The PDK used here is ASAP7 with modified .lib files: the timing, capacitance and power values were changed, while the .lef, .gds and wire RC files are unchanged. All results below are for the modified .lib, and differ from what the original PDK gives.

`config.mk`:
```
export PLATFORM = asap7
export DESIGN_NAME = rggen_axi4lite_slave_bridge_flat
export DESIGN_NICKNAME = d
export VERILOG_FILES = /design/src/rtl/rggen_axi4lite_slave_bridge_if.sv /design/src/rtl/rggen_axi4lite_slave_bridge.sv /design/src/flat_wrapper.sv
export SDC_FILE = /design/constraint.sdc
export NUM_CORES = 1
export LEC_CHECK = 0
export ABC_CLOCK_PERIOD_IN_PS = 680
export BUFFER_PORTS_ARGS = -buffer_cell BUFx4_ASAP7_75t_R
export CAP_MARGIN = 20
export CORE_MARGIN = 2
export CORE_UTILIZATION = 51
export CORNER = WC
export DETAILED_ROUTE_END_ITERATION = 7
export MAX_ROUTING_LAYER = M5
export PLACE_DENSITY = 0.81
export SETUP_SLACK_MARGIN = 30.0
export SLEW_MARGIN = 30
export SYNTH_ARGS = -nofsm -noshare
export SYNTH_HDL_FRONTEND = slang
export SYNTH_SLANG_ARGS = --single-unit
export TNS_END_PERCENT = 20
export WC_NLDM_LIB_FILES = /design/modified/asap7sc7p5t_AO_RVT_SS_nldm_211120.lib /design/modified/asap7sc7p5t_INVBUF_RVT_SS_nldm_220122.lib /design/modified/asap7sc7p5t_OA_RVT_SS_nldm_211120.lib /design/modified/asap7sc7p5t_SIMPLE_RVT_SS_nldm_211120.lib /design/modified/asap7sc7p5t_SEQ_RVT_SS_nldm_220123.lib
```
`constraint.sdc`:
```
# times in ps, capacitances in fF
create_clock -name i_clk -period 680 [get_ports i_clk]
set_input_delay 136 -clock i_clk [delete_from_list [all_inputs] [get_ports i_clk]]
set_output_delay 136 -clock i_clk [all_outputs]
set_load 3 [all_outputs]
```
`src/rtl/rggen_axi4lite_slave_bridge_if.sv`:
```
// AXI4-Lite channel bundle and rggen register-bus bundle used by the slave bridge.
// Both are parameterised by address and data width and carry no logic.
interface rggen_axi4lite_if #(
  parameter int ADDRESS_WIDTH = 16,
  parameter int BUS_WIDTH     = 32
);
  logic                     awvalid;
  logic                     awready;
  logic [ADDRESS_WIDTH-1:0] awaddr;
  logic [2:0]               awprot;
  logic                     wvalid;
  logic                     wready;
  logic [BUS_WIDTH-1:0]     wdata;
  logic [BUS_WIDTH/8-1:0]   wstrb;
  logic                     bvalid;
  logic                     bready;
  logic [1:0]               bresp;
  logic                     arvalid;
  logic                     arready;
  logic [ADDRESS_WIDTH-1:0] araddr;
  logic [2:0]               arprot;
  logic                     rvalid;
  logic                     rready;
  logic [BUS_WIDTH-1:0]     rdata;
  logic [1:0]               rresp;

  modport master (
    output awvalid, awaddr, awprot, wvalid, wdata, wstrb, bready,
    output arvalid, araddr, arprot, rready,
    input  awready, wready, bvalid, bresp, arready, rvalid, rdata, rresp
  );

  modport slave (
    input  awvalid, awaddr, awprot, wvalid, wdata, wstrb, bready,
    input  arvalid, araddr, arprot, rready,
    output awready, wready, bvalid, bresp, arready, rvalid, rdata, rresp
  );
endinterface

interface rggen_bus_if #(
  parameter int ADDRESS_WIDTH = 16,
  parameter int BUS_WIDTH     = 32
);
  logic                     valid;
  logic                     write;
  logic [ADDRESS_WIDTH-1:0] address;
  logic [BUS_WIDTH-1:0]     write_data;
  logic [BUS_WIDTH/8-1:0]   strobe;
  logic                     ready;
  logic [1:0]               status;
  logic [BUS_WIDTH-1:0]     read_data;

  modport master (
    output valid, write, address, write_data, strobe,
    input  ready, status, read_data
  );

  modport slave (
    input  valid, write, address, write_data, strobe,
    output ready, status, read_data
  );
endinterface

```
`src/rtl/rggen_axi4lite_slave_bridge.sv`:
```
// AXI4-Lite slave to rggen bus bridge: AW/W/AR held per channel, one bus access at a time.
// Bus valid the cycle after the last request handshake; B/R held until bready/rready.
module rggen_axi4lite_slave_bridge #(
  parameter int ADDRESS_WIDTH = 16,
  parameter int BUS_WIDTH     = 32,
  parameter bit WRITE_FIRST   = 1'b1
) (
  input logic         i_clk,
  input logic         i_rst_n,
  rggen_axi4lite_if.slave axi4lite_if,
  rggen_bus_if.master     bus_if
);
  localparam int STRB_WIDTH = BUS_WIDTH / 8;

  localparam logic [1:0] IDLE       = 2'd0;
  localparam logic [1:0] BUS_ACCESS = 2'd1;
  localparam logic [1:0] RESPONSE   = 2'd2;

  logic [1:0]               state_q,   state_d;
  logic                     prio_q,    prio_d;
  logic                     write_q,   write_d;
  logic                     aw_hold_q, aw_hold_d;
  logic                     w_hold_q,  w_hold_d;
  logic                     ar_hold_q, ar_hold_d;
  logic [ADDRESS_WIDTH-1:0] awaddr_q,  awaddr_d;
  logic [ADDRESS_WIDTH-1:0] araddr_q,  araddr_d;
  logic [BUS_WIDTH-1:0]     wdata_q,   wdata_d;
  logic [STRB_WIDTH-1:0]    wstrb_q,   wstrb_d;
  logic [1:0]               status_q,  status_d;
  logic [BUS_WIDTH-1:0]     rdata_q,   rdata_d;

  logic aw_hs, w_hs, ar_hs, b_hs, r_hs;
  logic write_elig, read_elig;
  logic bus_valid;
  logic unused_prot;

  assign unused_prot = ^{axi4lite_if.awprot, axi4lite_if.arprot};

  assign aw_hs = axi4lite_if.awvalid && !aw_hold_q;
  assign w_hs  = axi4lite_if.wvalid  && !w_hold_q;
  assign ar_hs = axi4lite_if.arvalid && !ar_hold_q;
  assign b_hs  = (state_q == RESPONSE) &&  write_q && axi4lite_if.bready;
  assign r_hs  = (state_q == RESPONSE) && !write_q && axi4lite_if.rready;

  // Same-cycle handshakes count as held so the access starts the very next cycle.
  assign write_elig = (aw_hold_q || aw_hs) && (w_hold_q || w_hs);
  assign read_elig  = ar_hold_q || ar_hs;

  always_comb begin
    state_d   = state_q;
    prio_d    = prio_q;
    write_d   = write_q;
    aw_hold_d = aw_hold_q;
    w_hold_d  = w_hold_q;
    ar_hold_d = ar_hold_q;
    awaddr_d  = awaddr_q;
    araddr_d  = araddr_q;
    wdata_d   = wdata_q;
    wstrb_d   = wstrb_q;
    status_d  = status_q;
    rdata_d   = rdata_q;

    if (aw_hs) begin
      aw_hold_d = 1'b1;
      awaddr_d  = axi4lite_if.awaddr;
    end
    if (w_hs) begin
      w_hold_d = 1'b1;
      wdata_d  = axi4lite_if.wdata;
      wstrb_d  = axi4lite_if.wstrb;
    end
    if (ar_hs) begin
      ar_hold_d = 1'b1;
      araddr_d  = axi4lite_if.araddr;
    end

    case (state_q)
      IDLE: begin
        if (write_elig || read_elig) begin
          state_d = BUS_ACCESS;
          write_d = write_elig && (!read_elig || prio_q);
          if (write_elig && read_elig) begin
            prio_d = !prio_q;
          end
        end
      end
      BUS_ACCESS: begin
        if (bus_if.ready) begin
          status_d = bus_if.status;
          rdata_d  = bus_if.read_data;
          state_d  = RESPONSE;
        end
      end
      RESPONSE: begin
        if (b_hs) begin
          aw_hold_d = 1'b0;
          w_hold_d  = 1'b0;
          state_d   = IDLE;
        end
        if (r_hs) begin
          ar_hold_d = 1'b0;
          state_d   = IDLE;
        end
      end
      default: state_d = IDLE;
    endcase
  end

  always_ff @(posedge i_clk or negedge i_rst_n) begin
    if (!i_rst_n) begin
      state_q   <= IDLE;
      prio_q    <= WRITE_FIRST;
      write_q   <= 1'b0;
      aw_hold_q <= 1'b0;
      w_hold_q  <= 1'b0;
      ar_hold_q <= 1'b0;
      awaddr_q  <= '0;
      araddr_q  <= '0;
      wdata_q   <= '0;
      wstrb_q   <= '0;
      status_q  <= '0;
      rdata_q   <= '0;
    end else begin
      state_q   <= state_d;
      prio_q    <= prio_d;
      write_q   <= write_d;
      aw_hold_q <= aw_hold_d;
      w_hold_q  <= w_hold_d;
      ar_hold_q <= ar_hold_d;
      awaddr_q  <= awaddr_d;
      araddr_q  <= araddr_d;
      wdata_q   <= wdata_d;
      wstrb_q   <= wstrb_d;
      status_q  <= status_d;
      rdata_q   <= rdata_d;
    end
  end

  assign axi4lite_if.awready = !aw_hold_q;
  assign axi4lite_if.wready  = !w_hold_q;
  assign axi4lite_if.arready = !ar_hold_q;
  assign axi4lite_if.bvalid  = (state_q == RESPONSE) &&  write_q;
  assign axi4lite_if.rvalid  = (state_q == RESPONSE) && !write_q;
  assign axi4lite_if.bresp   = status_q;
  assign axi4lite_if.rresp   = status_q;
  assign axi4lite_if.rdata   = rdata_q;

  // Bus outputs are forced to zero whenever no access is in progress.
  assign bus_valid         = (state_q == BUS_ACCESS);
  assign bus_if.valid      = bus_valid;
  assign bus_if.write      = bus_valid && write_q;
  assign bus_if.address    = !bus_valid ? '0 : (write_q ? awaddr_q : araddr_q);
  assign bus_if.write_data = (bus_valid && write_q) ? wdata_q : '0;
  assign bus_if.strobe     = (bus_valid && write_q) ? wstrb_q : '0;
endmodule
```
`src/flat_wrapper.sv`:
```
// flat-port wrapper written by rule: the top's interface ports become plain ports
module rggen_axi4lite_slave_bridge_flat 
#(
  parameter int ADDRESS_WIDTH = 16,
  parameter int BUS_WIDTH     = 32,
  parameter bit WRITE_FIRST   = 1'b1
)
  (i_clk, i_rst_n, axi4lite_if_awvalid, axi4lite_if_awaddr, axi4lite_if_awprot, axi4lite_if_wvalid, axi4lite_if_wdata, axi4lite_if_wstrb, axi4lite_if_bready, axi4lite_if_arvalid, axi4lite_if_araddr, axi4lite_if_arprot, axi4lite_if_rready, axi4lite_if_awready, axi4lite_if_wready, axi4lite_if_bvalid, axi4lite_if_bresp, axi4lite_if_arready, axi4lite_if_rvalid, axi4lite_if_rdata, axi4lite_if_rresp, bus_if_valid, bus_if_write, bus_if_address, bus_if_write_data, bus_if_strobe, bus_if_ready, bus_if_status, bus_if_read_data);
  rggen_axi4lite_if #(.ADDRESS_WIDTH(ADDRESS_WIDTH), .BUS_WIDTH(BUS_WIDTH)) axi4lite_if_i ();
  rggen_bus_if #(.ADDRESS_WIDTH(ADDRESS_WIDTH), .BUS_WIDTH(BUS_WIDTH)) bus_if_i ();
  input logic i_clk;
  input logic i_rst_n;
  input wire logic [$bits(axi4lite_if_i.awvalid)-1:0] axi4lite_if_awvalid;
  input wire logic [$bits(axi4lite_if_i.awaddr)-1:0] axi4lite_if_awaddr;
  input wire logic [$bits(axi4lite_if_i.awprot)-1:0] axi4lite_if_awprot;
  input wire logic [$bits(axi4lite_if_i.wvalid)-1:0] axi4lite_if_wvalid;
  input wire logic [$bits(axi4lite_if_i.wdata)-1:0] axi4lite_if_wdata;
  input wire logic [$bits(axi4lite_if_i.wstrb)-1:0] axi4lite_if_wstrb;
  input wire logic [$bits(axi4lite_if_i.bready)-1:0] axi4lite_if_bready;
  input wire logic [$bits(axi4lite_if_i.arvalid)-1:0] axi4lite_if_arvalid;
  input wire logic [$bits(axi4lite_if_i.araddr)-1:0] axi4lite_if_araddr;
  input wire logic [$bits(axi4lite_if_i.arprot)-1:0] axi4lite_if_arprot;
  input wire logic [$bits(axi4lite_if_i.rready)-1:0] axi4lite_if_rready;
  output wire logic [$bits(axi4lite_if_i.awready)-1:0] axi4lite_if_awready;
  output wire logic [$bits(axi4lite_if_i.wready)-1:0] axi4lite_if_wready;
  output wire logic [$bits(axi4lite_if_i.bvalid)-1:0] axi4lite_if_bvalid;
  output wire logic [$bits(axi4lite_if_i.bresp)-1:0] axi4lite_if_bresp;
  output wire logic [$bits(axi4lite_if_i.arready)-1:0] axi4lite_if_arready;
  output wire logic [$bits(axi4lite_if_i.rvalid)-1:0] axi4lite_if_rvalid;
  output wire logic [$bits(axi4lite_if_i.rdata)-1:0] axi4lite_if_rdata;
  output wire logic [$bits(axi4lite_if_i.rresp)-1:0] axi4lite_if_rresp;
  output wire logic [$bits(bus_if_i.valid)-1:0] bus_if_valid;
  output wire logic [$bits(bus_if_i.write)-1:0] bus_if_write;
  output wire logic [$bits(bus_if_i.address)-1:0] bus_if_address;
  output wire logic [$bits(bus_if_i.write_data)-1:0] bus_if_write_data;
  output wire logic [$bits(bus_if_i.strobe)-1:0] bus_if_strobe;
  input wire logic [$bits(bus_if_i.ready)-1:0] bus_if_ready;
  input wire logic [$bits(bus_if_i.status)-1:0] bus_if_status;
  input wire logic [$bits(bus_if_i.read_data)-1:0] bus_if_read_data;
  assign axi4lite_if_i.awvalid = axi4lite_if_awvalid;
  assign axi4lite_if_i.awaddr = axi4lite_if_awaddr;
  assign axi4lite_if_i.awprot = axi4lite_if_awprot;
  assign axi4lite_if_i.wvalid = axi4lite_if_wvalid;
  assign axi4lite_if_i.wdata = axi4lite_if_wdata;
  assign axi4lite_if_i.wstrb = axi4lite_if_wstrb;
  assign axi4lite_if_i.bready = axi4lite_if_bready;
  assign axi4lite_if_i.arvalid = axi4lite_if_arvalid;
  assign axi4lite_if_i.araddr = axi4lite_if_araddr;
  assign axi4lite_if_i.arprot = axi4lite_if_arprot;
  assign axi4lite_if_i.rready = axi4lite_if_rready;
  assign axi4lite_if_awready = axi4lite_if_i.awready;
  assign axi4lite_if_wready = axi4lite_if_i.wready;
  assign axi4lite_if_bvalid = axi4lite_if_i.bvalid;
  assign axi4lite_if_bresp = axi4lite_if_i.bresp;
  assign axi4lite_if_arready = axi4lite_if_i.arready;
  assign axi4lite_if_rvalid = axi4lite_if_i.rvalid;
  assign axi4lite_if_rdata = axi4lite_if_i.rdata;
  assign axi4lite_if_rresp = axi4lite_if_i.rresp;
  assign bus_if_valid = bus_if_i.valid;
  assign bus_if_write = bus_if_i.write;
  assign bus_if_address = bus_if_i.address;
  assign bus_if_write_data = bus_if_i.write_data;
  assign bus_if_strobe = bus_if_i.strobe;
  assign bus_if_i.ready = bus_if_ready;
  assign bus_if_i.status = bus_if_status;
  assign bus_if_i.read_data = bus_if_read_data;
  rggen_axi4lite_slave_bridge #(.ADDRESS_WIDTH(ADDRESS_WIDTH), .BUS_WIDTH(BUS_WIDTH), .WRITE_FIRST(WRITE_FIRST)) u_core (.i_clk(i_clk), .i_rst_n(i_rst_n), .axi4lite_if(axi4lite_if_i), .bus_if(bus_if_i));
endmodule
```
`asap7_excerpts/config.mk`:
```
# From asap7/config.mk (excerpt)
# A value set with ?= is a default, which the design's own settings replace.
export DONT_USE_CELLS          = *x1p*_ASAP7* *xp*_ASAP7*
export DONT_USE_CELLS          += SDF* ICG*
export MIN_ROUTING_LAYER       ?= M2
export MIN_CLK_ROUTING_LAYER   ?= M4
export MAX_ROUTING_LAYER       ?= M7
```
`asap7_excerpts/tech.lef`:
```
# From asap7/lef/asap7_tech_1x_201209.lef (excerpt)
LAYER M2
  TYPE ROUTING ;
  DIRECTION HORIZONTAL ;
  WIDTH 0.018 ;
  PITCH 0.045 0.036 ;
END M2
LAYER M3
  TYPE ROUTING ;
  DIRECTION VERTICAL ;
  PITCH 0.036 ;
  WIDTH 0.018 ;
END M3
LAYER M4
  TYPE ROUTING ;
  DIRECTION HORIZONTAL ;
  PITCH 0.048 ;
  WIDTH 0.024 ;
END M4
LAYER M5
  TYPE ROUTING ;
  DIRECTION VERTICAL ;
  PITCH 0.048 ;
  WIDTH 0.024 ;
END M5
LAYER M6
  TYPE ROUTING ;
  DIRECTION HORIZONTAL ;
  PITCH 0.064 ;
  WIDTH 0.032 ;
END M6
LAYER M7
  TYPE ROUTING ;
  DIRECTION VERTICAL ;
  PITCH 0.064 ;
  WIDTH 0.032 ;
  TYPE ROUTING ;
  DIRECTION VERTICAL ;
END M7
# From asap7/lef/asap7sc7p5t_28_R_1x_220121a.lef (excerpt)
SITE asap7sc7p5t
  CLASS CORE ;
  SIZE 0.054 BY 0.270 ;
END asap7sc7p5t
```
`asap7_excerpts/setRC.tcl`:
```
# From asap7/setRC.tcl (excerpt)
# Resistance in kohm and capacitance in fF, per um of wire. Final timing uses extracted values instead.
set_layer_rc -layer M2 -resistance 4.62311E-02 -capacitance 1.84542E-01
set_layer_rc -layer M3 -resistance 3.63251E-02 -capacitance 1.53955E-01
set_layer_rc -layer M4 -resistance 2.03083E-02 -capacitance 1.89434E-01
set_layer_rc -layer M5 -resistance 1.93005E-02 -capacitance 1.71593E-01
set_layer_rc -layer M6 -resistance 1.18619E-02 -capacitance 1.76146E-01
set_layer_rc -layer M7 -resistance 1.25311E-02 -capacitance 1.47030E-01
set_wire_rc -signal -resistance 3.23151E-02 -capacitance 1.73323E-01
set_wire_rc -clock -resistance 5.13971E-02 -capacitance 1.44549E-01
```
`asap7_excerpts/modified/cells.lib`:
```
/* modified .lib (not the original values) */
/* An excerpt, not the whole library; the values are the modified ones that the flow read. Cells:
   for some kinds of gate, the type with the most instances after synthesis of the first run. It
   also covers part of the worst setup path after synthesis of the first run. Some of that path's
   arcs have their delay table, with only the index points near the path's slews and loads. Where
   several tables fit an arc's edges, the slowest sets its delay; tables that set no delay on this
   path are left out. The other tables are samples, cut to their first index points. All files have
   the units and conditions of the first. Other cells, attributes and tables are omitted. */
/* /design/modified/asap7sc7p5t_AO_RVT_SS_nldm_211120.lib (modified) */
library (asap7sc7p5t_AO_RVT_SS_nldm_211120) {
  delay_model : table_lookup;
  capacitive_load_unit (1,ff);
  leakage_power_unit : "1pW";
  time_unit : "1ps";
  voltage_unit : "1V";
  nom_voltage : 0.63;
  lu_table_template (delay_template_7x7_x1) {
    variable_1 : input_net_transition;
    variable_2 : total_output_net_capacitance;
  }
  power_lut_template (power_template_7x7_x1) {
    variable_1 : input_transition_time;
    variable_2 : total_output_net_capacitance;
  }
  cell (AO21x1_ASAP7_75t_R) {
    area : 0.08748;
    leakage_power () {
      value : 3957.01;
    }
    pin (Y) {
      direction : output;
      function : "(A1 * A2) + (B)";
      timing () {
        related_pin : "A1";
        timing_sense : positive_unate;
        timing_type : combinational;
        cell_rise (delay_template_7x7_x1) {
          index_1 ("5, 10, 20");
          index_2 ("0.72, 1.44");
          values ( \
            "30.4177, 36.8904", \
            "31.9743, 38.4508", \
            "34.9849, 41.4191" \
          );
        }
      }
      internal_power () {
        related_pin : "B";
        when : "(!A1 * !A2)";
        rise_power (power_template_7x7_x1) {
          index_1 ("5, 10, 20");
          index_2 ("0.72, 1.44");
          values ( \
            "0.0701823, 0.0724846", \
            "0.0681493, 0.0705407", \
            "0.0644116, 0.0665275" \
          );
        }
      }
    }
    pin (A1) {
      direction : input;
      capacitance : 0.612262;
    }
    pin (A2) {
      direction : input;
      capacitance : 0.62862;
    }
    pin (B) {
      direction : input;
      capacitance : 0.629678;
    }
  }
}
/* /design/modified/asap7sc7p5t_INVBUF_RVT_SS_nldm_220122.lib (modified) */
library (asap7sc7p5t_INVBUF_RVT_SS_nldm_211120) {
  lu_table_template (delay_template_7x7_x1) {
    variable_1 : input_net_transition;
    variable_2 : total_output_net_capacitance;
  }
  cell (BUFx2_ASAP7_75t_R) {
    area : 0.0729;
    leakage_power () {
      value : 4526.16;
    }
    pin (Y) {
      direction : output;
      function : "A";
      timing () {
        related_pin : "A";
        timing_sense : positive_unate;
        timing_type : combinational;
        cell_fall (delay_template_7x7_x1) {
          index_1 ("20, 40");
          index_2 ("1.44, 2.88, 5.76");
          values ( \
            "37.9022, 43.248, 52.3333", \
            "45.9876, 51.3423, 60.3914" \
          );
        }
      }
    }
    pin (A) {
      direction : input;
      capacitance : 0.552085;
    }
  }
  cell (INVx1_ASAP7_75t_R) {
    area : 0.04374;
    leakage_power () {
      value : 1668.89;
    }
    pin (Y) {
      direction : output;
      function : "!A";
      timing () {
        related_pin : "A";
        timing_sense : negative_unate;
        timing_type : combinational;
        cell_rise (delay_template_7x7_x1) {
          index_1 ("20, 40");
          index_2 ("1.44, 2.88");
          values ( \
            "18.6268, 27.2635", \
            "24.9484, 34.3224" \
          );
        }
      }
    }
    pin (A) {
      direction : input;
      capacitance : 0.723457;
    }
  }
}
/* /design/modified/asap7sc7p5t_OA_RVT_SS_nldm_211120.lib (modified) */
library (asap7sc7p5t_OA_RVT_SS_nldm_211120) {
  lu_table_template (delay_template_7x7_x1) {
    variable_1 : input_net_transition;
    variable_2 : total_output_net_capacitance;
  }
  cell (OA211x2_ASAP7_75t_R) {
    area : 0.11664;
    leakage_power () {
      value : 4018.05;
    }
    pin (Y) {
      direction : output;
      function : "(A1 * B * C) + (A2 * B * C)";
      timing () {
        related_pin : "C";
        timing_sense : positive_unate;
        timing_type : combinational;
        when : "(A1 * A2 * B)";
        cell_fall (delay_template_7x7_x1) {
          index_1 ("5, 10, 20, 40");
          index_2 ("1.44, 2.88");
          values ( \
            "65.263, 72.714", \
            "67.1293, 74.5417", \
            "71.1018, 78.5265", \
            "79.8607, 87.2438" \
          );
        }
      }
    }
    pin (A1) {
      direction : input;
      capacitance : 0.420842;
    }
    pin (A2) {
      direction : input;
      capacitance : 0.447705;
    }
    pin (B) {
      direction : input;
      capacitance : 0.339396;
    }
    pin (C) {
      direction : input;
      capacitance : 0.348895;
    }
  }
}
/* /design/modified/asap7sc7p5t_SIMPLE_RVT_SS_nldm_211120.lib (modified) */
library (asap7sc7p5t_SIMPLE_RVT_SS_nldm_211120) {
  lu_table_template (delay_template_7x7_x1) {
    variable_1 : input_net_transition;
    variable_2 : total_output_net_capacitance;
  }
  power_lut_template (power_template_7x7_x1) {
    variable_1 : input_transition_time;
    variable_2 : total_output_net_capacitance;
  }
  cell (AND2x2_ASAP7_75t_R) {
    area : 0.08748;
    leakage_power () {
      value : 3297.35;
    }
    pin (Y) {
      direction : output;
      function : "(A * B)";
      timing () {
        related_pin : "A";
        timing_sense : positive_unate;
        timing_type : combinational;
        cell_rise (delay_template_7x7_x1) {
          index_1 ("5, 10, 20");
          index_2 ("1.44, 2.88");
          values ( \
            "37.1144, 44.5562", \
            "38.9847, 46.4229", \
            "42.4206, 49.8355" \
          );
        }
      }
    }
    pin (A) {
      direction : input;
      capacitance : 0.528045;
    }
    pin (B) {
      direction : input;
      capacitance : 0.578658;
    }
  }
  cell (NAND2x1_ASAP7_75t_R) {
    area : 0.08748;
    leakage_power () {
      value : 1744.03;
    }
    pin (Y) {
      direction : output;
      function : "(!A) + (!B)";
      timing () {
        related_pin : "A";
        timing_sense : negative_unate;
        timing_type : combinational;
        cell_fall (delay_template_7x7_x1) {
          index_1 ("40, 80");
          index_2 ("0.72, 1.44");
          values ( \
            "23.8242, 29.1584", \
            "30.3234, 37.3697" \
          );
        }
      }
    }
    pin (A) {
      direction : input;
      capacitance : 0.906401;
    }
    pin (B) {
      direction : input;
      capacitance : 0.905955;
    }
  }
  cell (NOR2x1_ASAP7_75t_R) {
    area : 0.08748;
    leakage_power () {
      value : 3367.8;
    }
    pin (Y) {
      direction : output;
      function : "(!A * !B)";
      timing () {
        related_pin : "A";
        timing_sense : negative_unate;
        timing_type : combinational;
        cell_rise (delay_template_7x7_x1) {
          index_1 ("5, 10, 20");
          index_2 ("0.72, 1.44");
          values ( \
            "16.3153, 21.7559", \
            "18.2249, 23.7058", \
            "21.5306, 27.0525" \
          );
        }
      }
      internal_power () {
        related_pin : "B";
        rise_power (power_template_7x7_x1) {
          index_1 ("5, 10");
          index_2 ("0.72, 1.44");
          values ( \
            "0.238154, 0.24162", \
            "0.231768, 0.235926" \
          );
        }
      }
    }
    pin (A) {
      direction : input;
      capacitance : 1.19406;
    }
    pin (B) {
      direction : input;
      capacitance : 1.21368;
    }
  }
  cell (OR3x1_ASAP7_75t_R) {
    area : 0.08748;
    leakage_power () {
      value : 1622.35;
    }
    pin (Y) {
      direction : output;
      function : "(A) + (B) + (C)";
      timing () {
        related_pin : "A";
        timing_sense : positive_unate;
        timing_type : combinational;
        cell_rise (delay_template_7x7_x1) {
          index_1 ("5, 10, 20");
          index_2 ("0.72, 1.44, 2.88");
          values ( \
            "15.2081, 19.0609, 26.4436", \
            "16.5868, 20.4586, 27.876", \
            "19.3364, 23.1875, 30.5207" \
          );
        }
      }
    }
    pin (A) {
      direction : input;
      capacitance : 0.631556;
    }
    pin (B) {
      direction : input;
      capacitance : 0.587538;
    }
    pin (C) {
      direction : input;
      capacitance : 0.588138;
    }
  }
  cell (TIEHIx1_ASAP7_75t_R) {
    area : 0.04374;
    leakage_power () {
      value : 1.73792;
    }
    pin (H) {
      direction : output;
      function : "1";
    }
  }
  cell (XNOR2x2_ASAP7_75t_R) {
    area : 0.16038;
    leakage_power () {
      value : 4132.75;
    }
    pin (Y) {
      direction : output;
      function : "(A * B) + (!A * !B)";
      timing () {
        related_pin : "A";
        timing_sense : positive_unate;
        timing_type : combinational;
        when : "B";
        cell_rise (delay_template_7x7_x1) {
          index_1 ("5, 10");
          index_2 ("1.44, 2.88, 5.76");
          values ( \
            "28.0365, 33.2107, 42.1507", \
            "29.2001, 34.376, 43.317" \
          );
        }
      }
    }
    pin (A) {
      direction : input;
      capacitance : 1.1548;
    }
    pin (B) {
      direction : input;
      capacitance : 1.09925;
    }
  }
}
/* /design/modified/asap7sc7p5t_SEQ_RVT_SS_nldm_220123.lib (modified) */
library (asap7sc7p5t_SEQ_RVT_SS_nldm_220123) {
  lu_table_template (delay_template_7x7) {
    variable_1 : input_net_transition;
    variable_2 : total_output_net_capacitance;
  }
  power_lut_template (passive_power_template_7x1) {
    variable_1 : input_transition_time;
  }
  cell (DFFASRHQNx1_ASAP7_75t_R) {
    area : 0.37908;
    leakage_power () {
      value : 4925.4;
    }
    pin (QN) {
      direction : output;
      function : "IQN";
      timing () {
        related_pin : "CLK";
        timing_sense : non_unate;
        timing_type : rising_edge;
        cell_fall (delay_template_7x7) {
          index_1 ("5, 10");
          index_2 ("0.72, 1.44, 2.88");
          values ( \
            "59.4555, 66.3768, 76.8816", \
            "60.8113, 67.7482, 78.255" \
          );
        }
      }
    }
    pin (CLK) {
      direction : input;
      capacitance : 0.447001;
      internal_power () {
        when : "(!D * !RESETN * !SETN * !QN)";
        rise_power (passive_power_template_7x1) {
          index_1 ("5, 10, 20");
          values ( \
            "0.322647, 0.320258, 0.316473" \
          );
        }
      }
    }
    pin (D) {
      direction : input;
      capacitance : 0.543645;
    }
    pin (RESETN) {
      direction : input;
      capacitance : 0.725146;
    }
    pin (SETN) {
      direction : input;
      capacitance : 1.0572;
    }
    ff (IQN,IQNN) {
      clear : "!SETN";
      clocked_on : "CLK";
      next_state : "!D";
      preset : "!RESETN";
    }
  }
}
```
The following results are with the modified .lib, not the original.
# After elaboration in Yosys (flattened, before gate mapping)

Index checks and enable logic that the tools add are counted.

Logic and storage cells: 62
Output and inout bits: 95
Flip-flop bits (word level): 109
Input bits: 116

Muxes and demuxes: 18
Reductions and logical operators: 27
Equal/unequal tests: 5

Operator list:

| operator             | number |
|---|---|
| $mux W16             | 2 |
| $mux W32             | 1 |
| $logic_and A1 B1 Y1  | 11 |
| $mux W1              | 9 |
| $mux W2              | 4 |
| $logic_not A1 Y1     | 6 |
| $pmux W2 S3          | 1 |
| $reduce_and A3 Y1    | 2 |
| $logic_or A1 B1 Y1   | 5 |
| $mux W4              | 1 |
| $reduce_and A2 Y1    | 2 |
| $ne A3 B1 Y1 const B | 1 |
| $eq A2 B1 Y1 const B | 1 |
| $eq A2 B2 Y1 const B | 1 |
| $logic_not A2 Y1     | 1 |
| $ne A2 B1 Y1 const B | 1 |
| $ne A2 B2 Y1 const B | 1 |

# Logic depth before layout (Yosys ltp)

Gate-level depths: netlist of the first run.

Depth in word-level cells: 7
Depth in mapped cells: 7
Gate-level depth less buffers: 4

# Least setup slack after synthesis of the first run

No wires, ideal clock.

Path type: register to output
Start point: reg u_core.write_q
End point: out bus_if_address[10]
Required time: 544.0 ps
Arrival time: 328.1 ps
Slack: 215.9 ps
Path buffers: 3
Stages on the path, launching flop included: 7
Cells stage by stage: DFFASRHQNx1 -> BUFx3 -> INVx1 -> BUFx2 -> NAND2x1 -> OA211x2 -> BUFx2

Cells in the longest elaborated chain, start to end: 2

RTL lines:

| element                  | RTL line                           | RTL |
|---|---|---|
| start: declaration       | rggen_axi4lite_slave_bridge.sv:21  | `logic write_q, write_d;` |
| start signal: assignment | rggen_axi4lite_slave_bridge.sv:126 | `write_q <= write_d;` |
| $mux W16 (2 in series)   | rggen_axi4lite_slave_bridge.sv:152 | `assign bus_if.address = !bus_valid ? '0 : (write_q ? awaddr_q : araddr_q);` |
| end: declaration         | flat_wrapper.sv:34                 | `output wire logic [$bits(bus_if_i.address)-1:0] bus_if_address;` |

No other way between the ends.

# Final worst setup path of the first run

Start point: reg u_core.write_q
End point: out bus_if_address[1]

Same word-level chain as after synthesis.

# Use of the excerpt's cells after synthesis of the first run

Cells by type:

| library cell     | number | total area (um^2) |
|---|---|---|
| NOR2x1           | 136    | 11.897 |
| DFFASRHQNx1      | 109    | 41.320 |
| AO21x1           | 83     | 7.261 |
| INVx1            | 59     | 2.581 |
| BUFx2            | 30     | 2.187 |
| NAND2x1          | 23     | 2.012 |
| OA211x2          | 18     | 2.100 |
| AND2x2           | 4      | 0.350 |
| OR3x1            | 2      | 0.175 |
| XNOR2x2          | 1      | 0.160 |
| TIEHIx1          | 1      | 0.044 |
| other types (13) | 52     | 6.138 |
| all cells        | 518    | 76.224 |

# Worst setup path after synthesis of the first run, arc by arc

No wires, ideal clock.

Path type: register to output
Launch clock arrival: 0.0 ps

Arc by arc:

| library cell | timing arc | edges        | input slew (ps) | fanout | load (fF) | arc delay (ps) |
|---|---|---|---|---|---|---|
| DFFASRHQNx1  | CLK to QN  | rise to fall | 0.0             | 1      | 0.64      | 57.3 |
| BUFx3        | A to Y     | fall to fall | 25.1            | 8      | 5.48      | 46.4 |
| INVx1        | A to Y     | fall to rise | 29.5            | 4      | 2.35      | 27.3 |
| BUFx2        | A to Y     | rise to rise | 37.4            | 10     | 6.62      | 61.6 |
| NAND2x1      | A to Y     | rise to fall | 60.4            | 1      | 0.34      | 23.9 |
| OA211x2      | C to Y     | fall to fall | 20.0            | 1      | 0.55      | 66.5 |
| BUFx2        | A to Y     | fall to fall | 23.5            | 1      | 3.00      | 45.1 |

Arrival time: 328.1 ps
Required time: 544.0 ps
Slack: 215.9 ps

The following results are with the modified .lib, not the original.
==> metrics.txt, run 1 <==
outcome=finished clean; slew margin rel.=0.365; worst min-delay path class=input port to async pin; Final Hold Viols=0; Iter 0 DRT Violations=179; die area=263 µm²; TNS Setup=0 ps; final period utilization=0.920; final worst path period need=625 ps; RD Place Congestion=0.623; core area=144 µm²; Setup Buffers After CTS=0; starting density of the core=0.528; Leak=2.34 µW; average size of a mapped cell=~0.15 µm²; Worst-Skew Late Latency=115 ps; final routed DRC violation total=0; Routed Antenna Nets=0; most frequent cell after synthesis=NOR2x1; Setup CP Type=flip-flop to output pin; Worst-path clk slew=53 ps; # IOs=211; mapped cell area=76.2 µm²; Remaining Overflow, GRT=0; RSZ-0062 raised after global routing=yes; number of max-cap violations=0; number of vias per cell=6.00; Nets=approximately 920; fin worst setup slack=54.5 ps; CP Capture Type=output pin; share of cells above drive strength 1=0.348; Clock Power Share=0.090; clock buffer count from CTS=9; DR vias=5379; startpoint types=flip-flop; CTS sink count=between 100 and 150; DRT Pass-1 Iters=4; Place WS=roughly 160 ps; GRT Resource Usage Total=0.108; top post-synthesis cells by count=NOR2x1 (136), DFFASRHQNx1 (109), AO21x1 (83); total power per unit cell area=10000 mW/mm²; flops & latches, synth=109; Finished Core Util=0.714; Longest Clk Path Bufs=2; H-tree depth=3; Psw=324 µW; Comb pwr share=0.453; WP data required=between 500 and 600 ps; # rows=44; maximum VDD drop=2660 µV; crit path max fanout=31; unique cell type count in the Yosys netlist=24; max-slew violations=0; Post-Layout Inst Area=103 µm²; f_max=approximately 1600 MHz; sequential area share after synthesis=0.542; IO buf count=roughly 200; asr flop ratio synth=1.00; cell-internal power=706 µW; cell at the root of the clock tree=BUFx4; first-pass GRT wire length=around 2700 µm; die height=16.2 µm; Reg power frac=0.457; largest net degree at the start of global routing=69; cts hold-fix bufs=0; Sw Ratio=0.314; measured slew at the worst slew-check pin=203 ps; Synth warnings=1; Cells after Synth=518; Wirelength per Cell=about 2.0 µm; final setup violation count=0; Area after DPL=a little over 100 µm²; clk_skew=9.51 ps; Die X-Extent=16.2 µm; top_reg_cell synth=DFFASRHQNx1; vias in the first global route=between 5k and 6k; P&R area growth vs syn=35.3%; Routed WL=1790 µm; post-detail-place hpwl=roughly 1500 µm; crit path DAT=489 ps; diode count=0; area leader, netlist=DFFASRHQNx1; largest cells by area after synthesis=DFFASRHQNx1 (54%), NOR2x1 (16%), AO21x1 (9.5%); TritonCTS clock tree=done; area share of the largest cell type after synthesis=0.542
==> per-stage QoR <==
| stage | instances | power, µW | hold slack (ps) |
|---|---|---|---|
| finish | 896 | 1030 | 40.0 |
| global route | 896 | 1060 | 32.4 |
| CTS | 894 | 1040 | 37.3 |
| detailed placement | 878 | 948 | 82.5 |
| global placement | 876 | 939 | 81.0 |
| floorplan | 626 | 809 | 92.0 |
==> metal layers <==
| layer | track usage | wire (µm) |
|---|---|---|
| M3 | 0.145 | 750 |
| M6 | - | 0 |
| M7 | - | 0 |
| M5 | 0.0523 | 178 |
| M2 | 0.171 | 610 |
| M4 | 0.0425 | 253 |
==> worst max-delay path: stages, from the launching register on <==
cell and delay [ps]:
DFFASRHQNx1 108, INVx1 28, BUFx4f 76, NAND2x1 30, OA211x2 73, BUFx4 55
==> sequential cells by signal, summed over array words and instances, names as in the netlist <==
signal,flops
u_core.wdata_q,32
u_core.state_q,2
u_core.prio_q,1
u_core.aw_hold_q,1
u_core.araddr_q,16
u_core.axi4lite_if.rdata,32
u_core.axi4lite_if.bresp,2
u_core.write_q,1
u_core.wstrb_q,4
u_core.ar_hold_q,1
u_core.awaddr_q,16
u_core.w_hold_q,1
==> power groups by stage <==
stage	logic, µW	registers, µW	clock network, µW
6_report	468	472	92.6
5_1_grt	489	477	98.5
3_3_place_gp	462	477	0
2_1_floorplan	340	469	0
3_5_place_dp	469	479	0
4_1_cts	470	472	94.1
==> cell families after synthesis <==
| group | synth area share |
|---|---|
| flops | 0.542 |
| xor+xnor | 0.00210 |
| other cells | 0.000574 |
| simple gates | 0.195 |
| compound gates | 0.159 |
| buf+inv | 0.100 |
==> final timing paths <==
kind | startpoint | end | slack (ps) | cells past startpoint
worst min-delay path | i_rst_n | u_core.wdata_q[10]$_DFFE_PN0P_ | 40 | 1
worst min register to register | u_core.ar_hold_q$_DFF_PN0_ | u_core.ar_hold_q$_DFF_PN0_ | 81 | 1
worst max register to register | u_core.state_q[0]$_DFFE_PN0P_ | u_core.axi4lite_if.rdata[23]$_DFFE_PN0P_ | 245 | 5
worst max-delay path | u_core.write_q$_DFFE_PN0P_ | bus_if_address[1] | 55 | 5
min in group i_clk | axi4lite_if_rready | u_core.ar_hold_q$_DFF_PN0_ | 54 | 2
max in group asynchronous | i_rst_n | u_core.wdata_q[14]$_DFFE_PN0P_ | 389 | 4
==> cell type report <==
cell class / count / area [µm²]
fill: 738 / 41.2
clock buffer: 14 / 1.57
clock inverter: 2 / 0.146
tie: 109 / 4.77
timing repair buffer: 216 / 22.9
inverter: 60 / 2.67
tap: 88 / 2.57
sequential: 109 / 41.3
multi-input combinational: 298 / 27.2
==> what timing repair did <==
| action | CTS | global route |
|---|---|---|
| resized for setup | 1 | 3 |
| cloned | 0 | 0 |
| setup endpoints to repair | 2 | 31 |
==> placed cells by master (no fill, tap or decap), types with 3 or more instances in the layout <==
cell type,synthesis,final
AO21x2,19,19
OA211x2,18,18
AND3x1,3,3
DFFASRHQNx1,109,109
NAND2x1,23,23
BUFx4,0,212
BUFx2,30,4
AND2x2,4,4
AO21x1,83,83
OA21x2,4,4
BUFx12f,5,3
INVx1,59,59
TIEHIx1,1,109
NOR2x1,136,136
No activity file was read; power rests on OpenSTA's default activity.
==> run 2, diff against run 1 <==
--- a/config.mk
+++ b/config.mk
@@ -14,6 +14,7 @@
 export DETAILED_ROUTE_END_ITERATION = 7
 export MAX_ROUTING_LAYER = M5
 export PLACE_DENSITY = 0.81
+export RECOVER_POWER = 100
 export SETUP_SLACK_MARGIN = 30.0
 export SLEW_MARGIN = 30
 export SYNTH_ARGS = -nofsm -noshare
The following results are with the modified .lib, not the original.
==> run 2 against run 1 <==
Against the previous run: the flow now finishes with violations (slew limit); clock power barely moved; global-route usage did not move; clock skew fell by 0.051 ps; worst hold slack improved by 14 ps; combinational power barely moved; critical path depth did not move; worst setup slack improved by 0.53 ps; sequential power barely moved; largest power group unchanged; final cell count did not move; first-iteration DRC count fell by 12%; die area did not move; largest cell class unchanged.
==> metrics.txt, run 2 (synthesis results as in run 1) <==
P&R area growth vs syn=34.1%; startpoint types=flip-flop; Final Hold Viols=0; Layout fillers=between 700 and 800; starting density of the core=0.528; slew margin rel.=-0.496; CP Capture Type=output pin; max-slew violations=99; Routed Antenna Nets=0; clk_skew=9.46 ps; Post-Layout Inst Area=102 µm²; failing checks=slew limit; post-detail-place hpwl=1460 µm; M3 WL=between 700 and 800 µm; IO buf count=204; Setup Buffers After CTS=0; share of cells above drive strength 1=0.348; crit path DAT=between 400 and 500 ps; WP data required=544 ps; outcome=complete, but fails checks; commonest non-fill, non-tap cell in the layout=BUFx4; commonest non-fill, non-tap cells in the layout=BUFx4 (212), NOR2x1 (136), DFFASRHQNx1 (109), TIEHIx1 (109), AO21x1 (83); f_max=1600 MHz; final routed DRC violation total=0; # IOs=211; Die X-Extent=16.2 µm; Setup CP Type=flip-flop to output pin; multi-input logic area=27.2 µm²; Seq. cell area=~41 µm²; crit path max fanout=31; # rows=44; core area=144 µm²; number of vias per cell=6.03; total power draw=1030 µW; largest net degree at the start of global routing=69; TritonCTS clock tree=done; M2 WL=607 µm; GRT Resource Usage Total=0.108; cts hold-fix bufs=0; Leak=roughly 2.3 µW; M4 wire length=256 µm; die height=16.2 µm; Iter 0 DRT Violations=between 150 and 200; Wirelength per Cell=2.00 µm; TNS Setup=0 ps; number of max-cap violations=0; final period utilization=0.919; die area=263 µm²; DRT Pass-1 Iters=4; post-CTS sizing=1; Worst-path clk slew=53 ps; measured slew at the worst slew-check pin=roughly 480 ps; worst min-delay path class=input port to flip-flop; Remaining Overflow, GRT=0; Longest Clk Path Bufs=2; final setup violation count=0; CTS sink count=~110; RSZ-0062 raised after global routing=yes; RD Place Congestion=0.623; DR vias=5407; Routed WL=1790 µm; clock buffer count from CTS=9; total power per unit cell area=roughly 10000 mW/mm²; Nets=919; maximum VDD drop=2670 µV; first-pass GRT wire length=2740 µm; Worst-Skew Late Latency=115 ps; diode count=0; cell at the root of the clock tree=BUFx4; vias in the first global route=5161; final worst path period need=between 600 and 700 ps; H-tree depth=3; Area after DPL=approximately 100 µm²
-- run 2: routing by layer --
metal	vias up	share of wire	global-route usage
M7	-	0	-
M2	2787	0.34	0.171
M6	0	0	-
M3	433	0.42	0.145
M4	124	0.14	0.0425
M1	2063	-	-
M5	0	0.099	0.0523
-- run 2: worst max-delay path: stages, from the launching register on --
cell and delay (ps):
DFFASRHQNx1 108, INVx1 28, BUFx4f 75, NAND2x1 31
OA211x2 71, BUFx4 54
-- run 2: path summary, 6_finish.rpt --
| kind | slack, ps | end | depth (start not counted) | startpoint |
|---|---|---|---|---|
| worst min register to register | 81 | u_core.ar_hold_q$_DFF_PN0_ | 1 | u_core.ar_hold_q$_DFF_PN0_ |
| max in group asynchronous | 74 | u_core.wdata_q[13]$_DFFE_PN0P_ | 4 | i_rst_n |
| worst max register to register | 80 | u_core.wdata_q[11]$_DFFE_PN0P_ | 6 | u_core.w_hold_q$_DFF_PN0_ |
| worst max-delay path | 55 | bus_if_address[9] | 5 | u_core.write_q$_DFFE_PN0P_ |
| worst min-delay path | 54 | u_core.ar_hold_q$_DFF_PN0_ | 2 | axi4lite_if_rready |
| min in group asynchronous | 71 | u_core.wdata_q[10]$_DFFE_PN0P_ | 1 | i_rst_n |
-- run 2: power breakdown --
group | total (µW) | leakage, µW | internal, µW | switching, µW
logic | 467 | 1.86 | 265 | 201
clock network | 92.7 | 0.0689 | 45.8 | 46.8
registers | 472 | 0.327 | 396 | 76.1
-- run 2: area by class of cell --
type,count,area share
Inverter,60,0.0261
Multi-Input combinational cell,298,0.266
Clock buffer,14,0.0154
Timing Repair Buffer,216,0.215
Sequential cell,109,0.404
Tap cell,88,0.0251
Tie cell,109,0.0466
Clock inverter,2,0.00143
-- run 2: per-stage QoR --
| step | util | setup WS [ps] | cells | hold slack [ps] |
|---|---|---|---|---|
| detailed placement | 0.698 | 161 | 878 | 82.5 |
| finish | 0.708 | 55.0 | 896 | 54.0 |
| CTS | 0.710 | 35.8 | 894 | 37.3 |
| floorplan | - | 216 | 626 | 92.0 |
| global route | 0.708 | 25.5 | 896 | 44.9 |
| global placement | 0.694 | 164 | 876 | 81.0 |
==> run 3, diff against run 2 <==
--- a/config.mk
+++ b/config.mk
@@ -8,7 +8,7 @@
 export ABC_CLOCK_PERIOD_IN_PS = 680
 export BUFFER_PORTS_ARGS = -buffer_cell BUFx4_ASAP7_75t_R
 export CAP_MARGIN = 20
-export CORE_MARGIN = 2
+export CORE_MARGIN = 1.2
 export CORE_UTILIZATION = 51
 export CORNER = WC
 export DETAILED_ROUTE_END_ITERATION = 7
The following results are with the modified .lib, not the original.
==> run 3 against run 2 <==
Against the previous run: the flow still finishes with violations (slew limit); count of clock-buffer cells in the layout unchanged; via count up 0.48%; core utilization up 0.11 points; clock power up 12%; clock skew down 1.5 ps; largest power group unchanged; highest routed layer unchanged.
==> metrics.txt, run 3 (synthesis results as in run 1) <==
Routed Antenna Nets=0; final routed DRC violation total=0; share of cells above drive strength 1=0.349; Routed WL=1660 µm; RSZ-0062 raised after global routing=no; clock buffer count from CTS=9; final worst path period need=628 ps; die height=14.6 µm; Register-to-Register Path Depth=6; Area after DPL=100 µm²; Worst-path clk slew=50 ps; slew margin rel.=-0.0676; P&R area growth vs syn=34.4%; fin worst setup slack=52.4 ps; CP Capture Type=output pin; f_max=roughly 1600 MHz; CTS sink count=109; M3 WL=727 µm; core area=144 µm²; # rows=44; largest net degree at the start of global routing=70; Leak=2.25 µW; cell at the root of the clock tree=BUFx4; DRT Pass-1 Iters=5; Remaining Overflow, GRT=0; post-CTS sizing=1; first-pass GRT wire length=approximately 2600 µm; number of vias per cell=between 6 and 7; M2 WL=563 µm; Iter 0 DRT Violations=169; failing checks=slew limit; IO buf count=204; Setup CP Type=flip-flop to output pin; WP data required=544 ps; startpoint types=flip-flop; number of max-cap violations=0; crit path max fanout=30; M4 wire length=207 µm; Wirelength per Cell=around 1.8 µm; worst min-delay path class=input port to flip-flop; WHS Path Cells=2; clk_skew=between 7 and 8 ps; Worst-Skew Late Latency=115 ps; Longest Clk Path Bufs=2; commonest non-fill, non-tap cell in the layout=BUFx4; TNS Setup=0 ps; measured slew at the worst slew-check pin=342 ps; maximum VDD drop=2590 µV; TritonCTS clock tree=done; final period utilization=0.923; Die X-Extent=14.6 µm; # IOs=~210; commonest non-fill, non-tap cells in the layout=BUFx4 (212), NOR2x1 (136), DFFASRHQNx1 (109), TIEHIx1 (109), AO21x1 (83); diode count=0; post-detail-place hpwl=1290 µm; die area=214 µm²; Nets=920; total power per unit cell area=roughly 10000 mW/mm²; outcome=complete, but fails checks; cts hold-fix bufs=0; Place WS=158 ps; vias in the first global route=5320; starting density of the core=0.528; H-tree depth=3; crit path DAT=492 ps; GRT Resource Usage Total=0.123; Post-Layout Inst Area=102 µm²; final setup violation count=0; DR vias=5433; max-slew violations=37; Final Hold Viols=0; Setup Buffers After CTS=0; RD Place Congestion=between 0.5 and 0.6
==> run 3: stage by stage <==
step,hold slack (ps),cells,power (µW),utilization
after floorplan,92.0,626,809,-
after global placement,80.7,877,937,0.695
after detailed placement,83.3,877,945,0.695
after CTS,50.5,893,1040,0.709
after global routing,45.8,897,1070,0.709
final,55.2,897,1040,0.709
==> run 3: worst max-delay path: stages (launching register included) <==
cell and delay, ps:
DFFASRHQNx1 107, INVx1 31, BUFx5 77, NAND2x1 30, OA211x2 72, BUFx4 54
==> run 3: final cells by class <==
type	count	area, µm²
Multi-Input combinational cell	298	27.2
Tie cell	109	4.77
Tap cell	88	2.57
Sequential cell	109	41.3
Clock buffer	14	1.88
Timing Repair Buffer	217	21.9
Inverter	60	2.67
Clock inverter	2	0.117
Fill cell	728	41.9
==> run 3: worst paths after layout <==
kind                                                from                                        to  slack (ps)
max                           u_core.write_q$_DFFE_PN0P_                         bus_if_address[6]          52
min                                   axi4lite_if_rready                u_core.ar_hold_q$_DFF_PN0_          55
max reg2reg                u_core.state_q[0]$_DFFE_PN0P_  u_core.axi4lite_if.rdata[26]$_DFFE_PN0P_          68
min reg2reg                   u_core.ar_hold_q$_DFF_PN0_                u_core.ar_hold_q$_DFF_PN0_          84
max in group asynchronous                        i_rst_n   u_core.axi4lite_if.rdata[7]$_DFFE_PN0P_         271
min in group asynchronous                        i_rst_n  u_core.axi4lite_if.rdata[17]$_DFFE_PN0P_          57
==> run 3: where the power goes <==
part           leakage [µW]  switching, µW  internal [µW]  total [µW]
logic                  1.84            200            263         465
clock network        0.0842           47.0           57.1         104
registers             0.327           76.3            396         472
==> run 3: metal layers <==
| layer | track usage | share of wire | up-vias |
|---|---|---|---|
| M7 | - | 0 | - |
| M6 | - | 0 | 0 |
| M5 | 0.0590 | 0.097 | 0 |
| M4 | 0.0350 | 0.12 | 131 |
| M3 | 0.168 | 0.44 | 413 |
| M2 | 0.210 | 0.34 | 2824 |
| M1 | - | - | 2065 |
